--- src/rtl/bmac_acc_pipe.sv ---
// Streaming binary MAC: XNOR, mask, chunked popcount and saturating accumulate over
// multi-beat vectors. The result leaves on a valid/ready channel.
module bmac_acc_pipe #(
  parameter int IN_WIDTH  = 32,
  parameter int LUT_WIDTH = 8,
  parameter int ACC_WIDTH = 16,
  parameter bit BIPOLAR   = 1'b1
) (
  input  logic                 clk,
  input  logic                 rst,
  input  logic                 in_valid,
  output logic                 in_ready,
  input  logic [IN_WIDTH-1:0]  in_a,
  input  logic [IN_WIDTH-1:0]  in_b,
  input  logic [IN_WIDTH-1:0]  in_mask,
  input  logic                 in_last,
  output logic                 out_valid,
  input  logic                 out_ready,
  output logic [ACC_WIDTH-1:0] out_data,
  output logic                 out_sat
);
  localparam int NCHUNK = IN_WIDTH / LUT_WIDTH;
  localparam int PW     = $clog2(IN_WIDTH + 1);
  localparam int CW     = $clog2(LUT_WIDTH + 1);
  localparam int AW1    = ACC_WIDTH + 1;

  function automatic logic [PW-1:0] pop_word(input logic [IN_WIDTH-1:0] v);
    logic [PW-1:0] n;
    n = '0;
    for (int i = 0; i < IN_WIDTH; i++) n = n + PW'(v[i]);
    return n;
  endfunction

  function automatic logic [CW-1:0] pop_chunk(input logic [LUT_WIDTH-1:0] v);
    logic [CW-1:0] n;
    n = '0;
    for (int i = 0; i < LUT_WIDTH; i++) n = n + CW'(v[i]);
    return n;
  endfunction

  // Bipolar sums are signed: out of range when the two top bits disagree.
  // Unipolar sums are never negative, so only the carry bit can overflow.
  function automatic logic is_clamped(input logic signed [AW1-1:0] s);
    if (BIPOLAR) return s[AW1-1] ^ s[AW1-2];
    return s[AW1-1];
  endfunction

  function automatic logic [ACC_WIDTH-1:0] sat_val(input logic signed [AW1-1:0] s);
    if (!is_clamped(s)) return s[ACC_WIDTH-1:0];
    if (!BIPOLAR) return '1;
    return s[AW1-1] ? {1'b1, {(ACC_WIDTH-1){1'b0}}} : {1'b0, {(ACC_WIDTH-1){1'b1}}};
  endfunction

  logic                        stall;
  logic                        vld_p0, vld_p1, vld_p2;
  logic [IN_WIDTH-1:0]         x_p0;
  logic [PW-1:0]               nb_p0, nb_p1, nb_p2;
  logic                        last_p0, last_p1, last_p2;
  logic [CW-1:0]               chunk_p1 [NCHUNK];
  logic [PW-1:0]               pop_p2;
  logic [PW-1:0]               pop_sum;
  logic signed [ACC_WIDTH-1:0] acc;
  logic                        first, sat_sticky;
  logic signed [AW1-1:0]       contrib, base, sum;
  logic                        clamp;
  logic [ACC_WIDTH-1:0]        sum_sat;

  assign stall    = out_valid & ~out_ready;
  assign in_ready = ~stall;

  always_comb begin
    pop_sum = '0;
    for (int k = 0; k < NCHUNK; k++) pop_sum = pop_sum + PW'(chunk_p1[k]);
  end

  always_comb begin
    contrib = AW1'(pop_p2);
    if (BIPOLAR) contrib = (AW1'(pop_p2) << 1) - AW1'(nb_p2);
    base = '0;
    if (!first) base = BIPOLAR ? AW1'(acc) : AW1'($unsigned(acc));
    sum     = base + contrib;
    clamp   = is_clamped(sum);
    sum_sat = sat_val(sum);
  end

  // p0: XNOR/mask and active-bit count; p1: per-chunk counts; p2: summed count
  always_ff @(posedge clk) begin
    if (!stall) begin
      if (in_valid) begin
        x_p0    <= ~(in_a ^ in_b) & in_mask;
        nb_p0   <= pop_word(in_mask);
        last_p0 <= in_last;
      end
      if (vld_p0) begin
        for (int k = 0; k < NCHUNK; k++)
          chunk_p1[k] <= pop_chunk(x_p0[k*LUT_WIDTH +: LUT_WIDTH]);
        nb_p1   <= nb_p0;
        last_p1 <= last_p0;
      end
      if (vld_p1) begin
        pop_p2  <= pop_sum;
        nb_p2   <= nb_p1;
        last_p2 <= last_p1;
      end
    end
  end

  // Accumulate stage and output register
  always_ff @(posedge clk or posedge rst) begin
    if (rst) begin
      vld_p0     <= 1'b0;
      vld_p1     <= 1'b0;
      vld_p2     <= 1'b0;
      acc        <= '0;
      first      <= 1'b1;
      sat_sticky <= 1'b0;
      out_valid  <= 1'b0;
      out_data   <= '0;
      out_sat    <= 1'b0;
    end else if (!stall) begin
      vld_p0    <= in_valid;
      vld_p1    <= vld_p0;
      vld_p2    <= vld_p1;
      out_valid <= 1'b0;
      if (vld_p2) begin
        if (last_p2) begin
          out_data   <= sum_sat;
          out_sat    <= sat_sticky | clamp;
          out_valid  <= 1'b1;
          first      <= 1'b1;
          sat_sticky <= 1'b0;
        end else begin
          acc        <= $signed(sum_sat);
          first      <= 1'b0;
          sat_sticky <= sat_sticky | clamp;
        end
      end
    end
  end

endmodule

--- config.mk ---
export PLATFORM = asap7
export DESIGN_NAME = bmac_acc_pipe
export DESIGN_NICKNAME = d
export VERILOG_FILES = /design/src/rtl/bmac_acc_pipe.sv
export SDC_FILE = /design/constraint.sdc
export NUM_CORES = 1
export LEC_CHECK = 0
export ABC_AREA = 1
export BUFFER_PORTS_ARGS = -buffer_cell BUFx2_ASAP7_75t_R
export CORE_AREA = 1 1 17.6 17.8
export CORNER = WC
export DETAILED_ROUTE_END_ITERATION = 7
export DIE_AREA = 0 0 18.6 18.8
export PLACE_DENSITY = 0.64
export SYNTH_ARGS = -nofsm -noshare
export SYNTH_HDL_FRONTEND = slang
export SYNTH_SLANG_ARGS = --single-unit
--- constraint.sdc ---
# times in ps, capacitances in fF
create_clock -name clk -period 1890 [get_ports clk]
set_input_delay 378 -clock clk [delete_from_list [all_inputs] [get_ports clk]]
set_output_delay 378 -clock clk [all_outputs]
set_load 10 [all_outputs]
==> flow_summary.json, run 1 <==
{
  "fin_setup_tns_ps": 0,
  "clk_pin_slew_worst_paths_ps": 22,
  "reg2reg_from": "nb_p2[0]",
  "cts.path.max_buffers": 2,
  "yosys.area.top_type": "DFFHQNx1",
  "rr_worst_depth": 17,
  "ant_nets": 0,
  "synth-seq-area-share_pct": 34.0,
  "routed_wl_mm": 1.86,
  "finalSetupViolCount": 0,
  "layout_commonest_cell": "INVx1",
  "initial_core_util_pct": 39.6,
  "yosysUniqueCellTypes": 31,
  "startpoint_type": "input pin",
  "dieArea_sq_um": 350,
  "layout-drive-gt1-share_pct": 26.9,
  "postSynthCellCount": 842,
  "rrSetupSlack_ps": 903,
  "cts_setup_buffers": 0,
  "yosys_warnings": 1,
  "post-route-min-period_ps": 1273,
  "grt_use_total_pct": 6.87,
  "syn_area_per_cell_sq_um": 0.128,
  "hold_violations": 0,
  "die_w_microns": 18.6,
  "endpoint_kind": "register",
  "diodes": 0,
  "final_nets": 1157,
  "status": "complete, no violations",
  "worstPathRequired_ps": 1981,
  "min_path_cells": 1,
  "max_slew_margin_pct": 27.3,
  "synth_area_leaders": "DFFHQNx1 20%, DFFASRHQNx1 14%, FAx1 11%, INVx1 7.9%, AO21x1 6.7%",
  "holdCritStartpoint": "nb_p1[3]",
  "synthDominantCellAreaShare_pct": 20.3,
  "fill_cells": 1404,
  "hpwl_mm": 1.57,
  "fin_skew_ps": 8.85,
  "port_buffers": 119,
  "grt_max_degree": 41,
  "final_util_pct": 46.3,
  "layout_common_cells": "194 x INVx1, 125 x BUFx2, 82 x AO21x1",
  "cts_resized": 0,
  "fin_crit_sh_pct": 67.4,
  "drv_slew": 0,
  "critPathArrivalTime_ps": 1365,
  "dp.cells": 1101,
  "clkLatencyLatePin_ps": 124,
  "hold_buffers": 0,
  "hold_class": "reg -> reg",
  "cts_buffers": 17,
  "dieHeight_microns": 18.8,
  "crit_path_max_fanout": 3,
  "viasPerCell": 5.91,
  "gp_congestion": 0.557,
  "synth_area_sq_um": 108,
  "grt_pass1_vias": 6708,
  "core-area_sq_um": 272,
  "fmax_mhz": 785,
  "drc": 0,
  "worst_slew_pin_slew_ps": 233,
  "path_class": "in -> reg",
  "area_delta_synth_final_pct": 16.7,
  "final_cells": 1133,
  "htreeDepth": 4,
  "startpoint": "in_mask[7]",
  "ys_ff_latch": 114,
  "fp-row-count": 61,
  "first_pass_iters": 3,
  "clk_root_buffer_cell": "BUFx4",
  "rsz0062_at_grt": "no",
  "grt_pass1_wl_mm": 3.10,
  "drv_cap": 0,
  "tritoncts": "built",
  "io_pins": 120,
  "first_iter_violations": 143,
  "routedWlPerCell_microns": 1.64,
  "vias": 6697,
  "grt_overflow_total": 0,
  "cts.sinks": 114
}
==> cells by family after synthesis <==
kind of cell | count (synthesis) | share of synthesized area [%]
buffers and inverters | 226 | 10.6
XOR/XNOR | 71 | 10.6
adder cells (fa/ha/maj) | 64 | 11.7
flip-flops | 114 | 34.0
other | 1 | 0.0406
AND/OR/NAND/NOR | 178 | 15.1
AO/OA/AOI/OAI | 188 | 18.0
==> per-layer routing <==
layer | global-route usage, % | wire length, microns
M2 | 13.7 | 667
M3 | 14.6 | 963
M4 | 3.65 | 184
M5 | 1.54 | 39
M6 | 0 | 0
M7 | 0 | 0
==> worst max-delay path, cell delays in order <==
cell	delay [ps]
BUFx2	30
FAx1	103
FAx1	98
INVx1	35
FAx1	80
INVx1	30
FAx1	82
INVx1	29
FAx1	71
INVx1	27
FAx1	91
AND2x2	53
FAx1	62
OA21x2	56
AOI21x1	16
MAJx2	49
XOR2x2	47
AO21x1	26
==> sequential cells by signal, indices dropped and copies added, names as in the netlist, 6 cells and up <==
register / cells
nb_p0: 6
nb_p1: 6
chunk_p1: 16
pop_p2: 6
x_p0: 32
nb_p2: 6
acc: 16
out_data: 16
==> cell type report <==
class	instances	area, sq um	share of cell area, %
Inverter	200	8.85	7.03
Tap cell	122	3.56	2.83
Clock inverter	14	2.48	1.97
Tie cell	39	1.71	1.35
Timing Repair Buffer	125	9.11	7.24
Sequential cell	114	36.7	29.1
Multi-Input combinational cell	501	59.7	47.5
Clock buffer	18	3.81	3.02
==> Yosys cell counts, drive strengths merged <==
library cell,number
AOI22,1
AOI21,58
NAND3,4
OA21,15
DFFHQN,75
OR3,13
NAND2,34
OA211,1
FA,58
DFFASRHQN,39
XOR2,32
AO22,3
MAJ,6
NOR2,76
AND3,42
XNOR2,39
OAI21,28
BUF,26
TIEHI,1
AO21,82
AND2,9
INV,200
==> stage by stage <==
| stage | setup WS, ps | hold WS (ps) | cell area (sq um) |
|---|---|---|---|
| 2_1_floorplan | 578 | 73.6 | 110 |
| 3_3_place_gp | 506 | 76.0 | 120 |
| 3_5_place_dp | 486 | 76.5 | 120 |
| 4_1_cts | 611 | 76.6 | 126 |
| 5_1_grt | 566 | 78.9 | 126 |
| 6_report | 617 | 76.1 | 126 |
==> final timing paths <==
check                               to
setup / recovery              nb_p0[4]
hold / removal                nb_p1[3]
setup reg to reg           out_data[0]
hold reg to reg               nb_p1[3]
max in group asynchronous        first
min in group asynchronous       acc[3]
Power of run 1 is left out: the tool's default activity adds up to more than one toggle a clock period on the data nets, which glitch-free logic cannot reach.
==> run 2: changes to the inputs <==
clock period = 1318 ps   (was 1890 ps; I/O delays follow)
==> flow_summary.json, run 2 (synthesized netlist as in run 1, its figures left out) <==
{
  "fp-row-count": 61,
  "crit_buf_inv": 6,
  "layout_commonest_cell": "INVx1",
  "dr.max_layer_used": "M5",
  "dr_wl_m4_microns": 182,
  "m2_length_microns": 667,
  "layout_common_cells": "194 x INVx1, 126 x BUFx2, 82 x AO21x1",
  "hold_class": "reg -> reg",
  "cts_setup_buffers": 0,
  "fin_setup_tns_ps": 0,
  "drv_cap": 0,
  "critical_path.cell_chain": "BUFx2 -> FAx1 -> FAx1 -> INVx1 -> FAx1 -> INVx1 -> FAx1 -> INVx1 -> FAx1 -> INVx1 -> FAx1 -> AND2x2 -> FAx1 -> BUFx2 -> AOI21x1 -> MAJx2 -> XOR2x2 -> AO21x1",
  "crit_top_cell": "FAx1",
  "gp_congestion": 0.556,
  "crit_path_max_fanout": 2,
  "fin_crit_sh_pct": 85.7,
  "vias": 6628,
  "ant_nets": 0,
  "fill_cells": 1417,
  "worstPathRequired_ps": 1409,
  "cts_buffers": 17,
  "endpoint_kind": "register",
  "clk_pin_slew_worst_paths_ps": 22,
  "routedWlPerCell_microns": 1.64,
  "top_register": "x_p0",
  "first_pass_iters": 3,
  "first_iter_violations": 158,
  "drc": 0,
  "path_class": "in -> reg",
  "core-area_sq_um": 272,
  "post-route-min-period_ps": 1129,
  "hold_violations": 0,
  "diodes": 0,
  "grt_pass1_wl_mm": 3.10,
  "hold_buffers": 0,
  "cts.path.max_buffers": 2,
  "fmax_mhz": 886,
  "clk_root_buffer_cell": "BUFx4",
  "status": "complete, no violations",
  "worst_slew_pin_slew_ps": 233,
  "initial_core_util_pct": 39.6,
  "layout-drive-gt1-share_pct": 27.0,
  "fin_skew_ps": 9.73,
  "wl_m3_microns": 967,
  "rr_worst_depth": 17,
  "dieArea_sq_um": 350,
  "tritoncts": "built",
  "clkLatencyLatePin_ps": 125,
  "max_stage_delay_ps": 103,
  "drv_slew": 0,
  "path_depth": 18,
  "htreeDepth": 4,
  "port_buffers": 119,
  "cts_resized": 0,
  "io_pins": 120,
  "viasPerCell": 5.84,
  "final_nets": 1158,
  "crit_family": "adder cells",
  "grt_pass1_vias": 6574,
  "die_w_microns": 18.6,
  "area_delta_synth_final_pct": 15.9,
  "routed_wl_mm": 1.86,
  "grt_overflow_total": 0,
  "grt_max_degree": 41,
  "finalSetupViolCount": 0,
  "largest_reg_flops": 32,
  "critPathArrivalTime_ps": 1220,
  "max_slew_margin_pct": 27.1,
  "rsz0062_at_grt": "no",
  "hpwl_mm": 1.57,
  "dieHeight_microns": 18.8,
  "cp_slowest_cell": "FAx1",
  "grt_use_total_pct": 6.92,
  "cts.sinks": 114,
  "startpoint_type": "input pin",
  "min_path_cells": 1
}
## run 2: changes by cell type in the layout (fill, tap and decap cells not counted)
cell          delta
CKINVDCx5p33     -2
CKINVDCx6p67     -2
INVx3            +1
INVx6            +2
BUFx4f           +1
BUFx2            +1
## run 2: final cells by class
| class | instances | area, sq um | area share (%) |
|---|---|---|---|
| clock buffers | 19 | 3.92 | 3.14 |
| clock inverters | 13 | 1.44 | 1.15 |
| inverters | 200 | 8.85 | 7.08 |
| multi-input cells | 501 | 59.7 | 47.8 |
| flip-flops and latches | 114 | 36.7 | 29.3 |
| well taps | 122 | 3.56 | 2.84 |
| tie cells | 39 | 1.71 | 1.36 |
| repair buffers | 126 | 9.19 | 7.34 |
## run 2: final timing paths
check / endpoint / from / slack, ps
setup / recovery: nb_p0[4] / in_mask[7] / 189
max in group asynchronous: first / rst / 959
min in group asynchronous: out_data[0] / rst / 156
setup reg to reg: out_data[5] / nb_p2[0] / 335
hold reg to reg: nb_p1[1] / nb_p1[1] / 76
hold / removal: nb_p1[1] / nb_p1[1] / 76
## run 2: metal layers
layer / GRT usage (%) / vias to the layer above
M1: - / 2728
M2: 13.7 / 3604
M3: 14.8 / 253
M4: 3.70 / 43
M5: 1.69 / 0
M6: 0 / 0
M7: 0 / -
## run 2: stage by stage
step	worst slack [ps]	hold slack (ps)	instance area (sq um)	util, %	cells
3_3_place_gp	77.8	75.7	120	44.0	1102
4_1_cts	184	76.9	125	46.0	1134
5_1_grt	132	79.3	125	46.0	1134
6_report	189	76.0	125	46.0	1134
3_5_place_dp	59.0	76.7	120	44.0	1102
2_1_floorplan	120	73.6	110	-	880
## run 2: worst reg2reg max path: stages (launching register included)
cell      delay (ps)
DFFHQNx1         117
OA21x2            50
AO22x1            49
AO21x1            36
OA211x2           54
AOI21x1           25
FAx1             108
INVx1             49
OR3x1             76
NAND3x1           38
NOR2x1            22
NAND2x1           28
AOI21x1           32
INVx1             21
OAI21x1           36
NOR2x1           114
AOI21x1           63
AOI21x1           26
Power of run 2 is left out for the same reason.
==> run 3: changes to the inputs <==
clock period = 1266 ps   (was 1318 ps; I/O delays follow)
==> flow_summary.json, run 3 (synthesized netlist as in run 1, its figures left out) <==
{
  "status": "complete, no violations",
  "hold_violations": 0,
  "port_buffers": 119,
  "layout_common_cells": "194 x INVx1, 126 x BUFx2, 82 x AO21x1",
  "worst_slew_pin_slew_ps": 240,
  "fill_cells": 1386,
  "clk_pin_slew_worst_paths_ps": 22,
  "final_nets": 1158,
  "whs_ps": 76.9,
  "max_stage_delay_ps": 103,
  "hpwl_mm": 1.57,
  "cts.path.max_buffers": 2,
  "drv_slew": 0,
  "diodes": 0,
  "area_delta_synth_final_pct": 16.8,
  "dieHeight_microns": 18.8,
  "startpoint_type": "input pin",
  "first_pass_iters": 3,
  "grt_max_degree": 41,
  "cts.sinks": 114,
  "finalSetupViolCount": 0,
  "grt_overflow_total": 0,
  "min_path_cells": 1,
  "rsz0062_at_grt": "no",
  "io_pins": 120,
  "fin_crit_sh_pct": 88.0,
  "fp-row-count": 61,
  "critical_path.cell_chain": "BUFx2 -> FAx1 -> FAx1 -> INVx1 -> FAx1 -> INVx1 -> FAx1 -> INVx1 -> FAx1 -> INVx1 -> FAx1 -> AND2x2 -> FAx1 -> BUFx2 -> AOI21x1 -> MAJx2 -> XOR2x2 -> AO21x1",
  "tritoncts": "built",
  "vias": 6734,
  "drv_cap": 0,
  "viasPerCell": 5.94,
  "final_util_pct": 46.3,
  "design_area_sq_um": 126,
  "fin_skew_ps": 8.91,
  "first_iter_violations": 110,
  "gp_congestion": 0.553,
  "routed_wl_mm": 1.88,
  "crit_path_max_fanout": 2,
  "fmax_mhz": 897,
  "post-route-min-period_ps": 1115,
  "cts_resized": 0,
  "layout_commonest_cell": "INVx1",
  "hold_buffers": 0,
  "post_dp_cell_area_sq_um": 120,
  "core-area_sq_um": 272,
  "max_slew_margin_pct": 24.8,
  "crit_top_cell": "FAx1",
  "rr_worst_depth": 17,
  "fin_setup_tns_ps": 0,
  "grt_pass1_vias": 6692,
  "die_w_microns": 18.6,
  "top_register": "x_p0",
  "worstPathRequired_ps": 1357,
  "critPathArrivalTime_ps": 1206,
  "grt_use_total_pct": 6.95,
  "cts_setup_buffers": 0,
  "cp_slowest_cell": "FAx1",
  "hold_class": "reg -> reg",
  "grt_pass1_wl_mm": 3.11,
  "clk_root_buffer_cell": "BUFx4",
  "path_class": "in -> reg",
  "htreeDepth": 4,
  "largest_reg_flops": 32,
  "ant_nets": 0,
  "clkLatencyLatePin_ps": 124,
  "layout-drive-gt1-share_pct": 27.0,
  "cts_buffers": 17,
  "endpoint_kind": "register",
  "drc": 0,
  "initial_core_util_pct": 39.6,
  "dieArea_sq_um": 350,
  "routedWlPerCell_microns": 1.66
}
## run 3: cell count changes in the layout (fill, tap and decap cells not counted)
cell / before / now
BUFx10: 16 / 17
BUFx24: 1 / 4
BUFx4f: 1 / 0
INVx3: 6 / 4
CKINVDCx5p33: 1 / 0
## run 3: final cells by class
class | count | area [sq um] | share of cell area, %
Inverter | 200 | 8.85 | 7.02
Tie cell | 39 | 1.71 | 1.35
Timing Repair Buffer | 126 | 9.19 | 7.29
Sequential cell | 114 | 36.7 | 29.1
Clock buffer | 22 | 5.32 | 4.22
Multi-Input combinational cell | 501 | 59.7 | 47.4
Tap cell | 122 | 3.56 | 2.82
Clock inverter | 10 | 0.977 | 0.775
## run 3: critical path: cells and delay by family
| kind | cells | cell delay [ps] |
|---|---|---|
| simple gates | 1 | 53 |
| compound gates | 2 | 43 |
| xor+xnor | 1 | 48 |
| fa+ha+maj | 8 | 610 |
| buf+inv | 6 | 197 |
## run 3: routing by layer
metal	up-vias	GRT usage [%]	wire length (microns)
M3	266	14.8	971
M5	0	1.53	38
M4	44	3.74	191
M7	-	0	0
M1	2727	-	-
M6	0	0	0
M2	3697	13.9	680
## run 3: final timing paths
kind                                 end  slack (ps)  startpoint
worst max-delay path            nb_p0[4]         151  in_mask[7]
worst min-delay path            nb_p1[3]          77    nb_p1[3]
worst max register to register   acc[11]         281    nb_p2[0]
worst min register to register  nb_p1[3]          77    nb_p1[3]
max in group asynchronous          first         918         rst
min in group asynchronous         acc[3]         146         rst
## run 3: metrics by stage
| step | std cells | worst slack [ps] |
|---|---|---|
| finish | 1134 | 151 |
| global route | 1134 | 108 |
| global placement | 1102 | 35.3 |
| detailed placement | 1102 | 23.6 |
| CTS | 1134 | 149 |
| floorplan | 880 | 78.8 |
Power of run 3 is left out for the same reason.
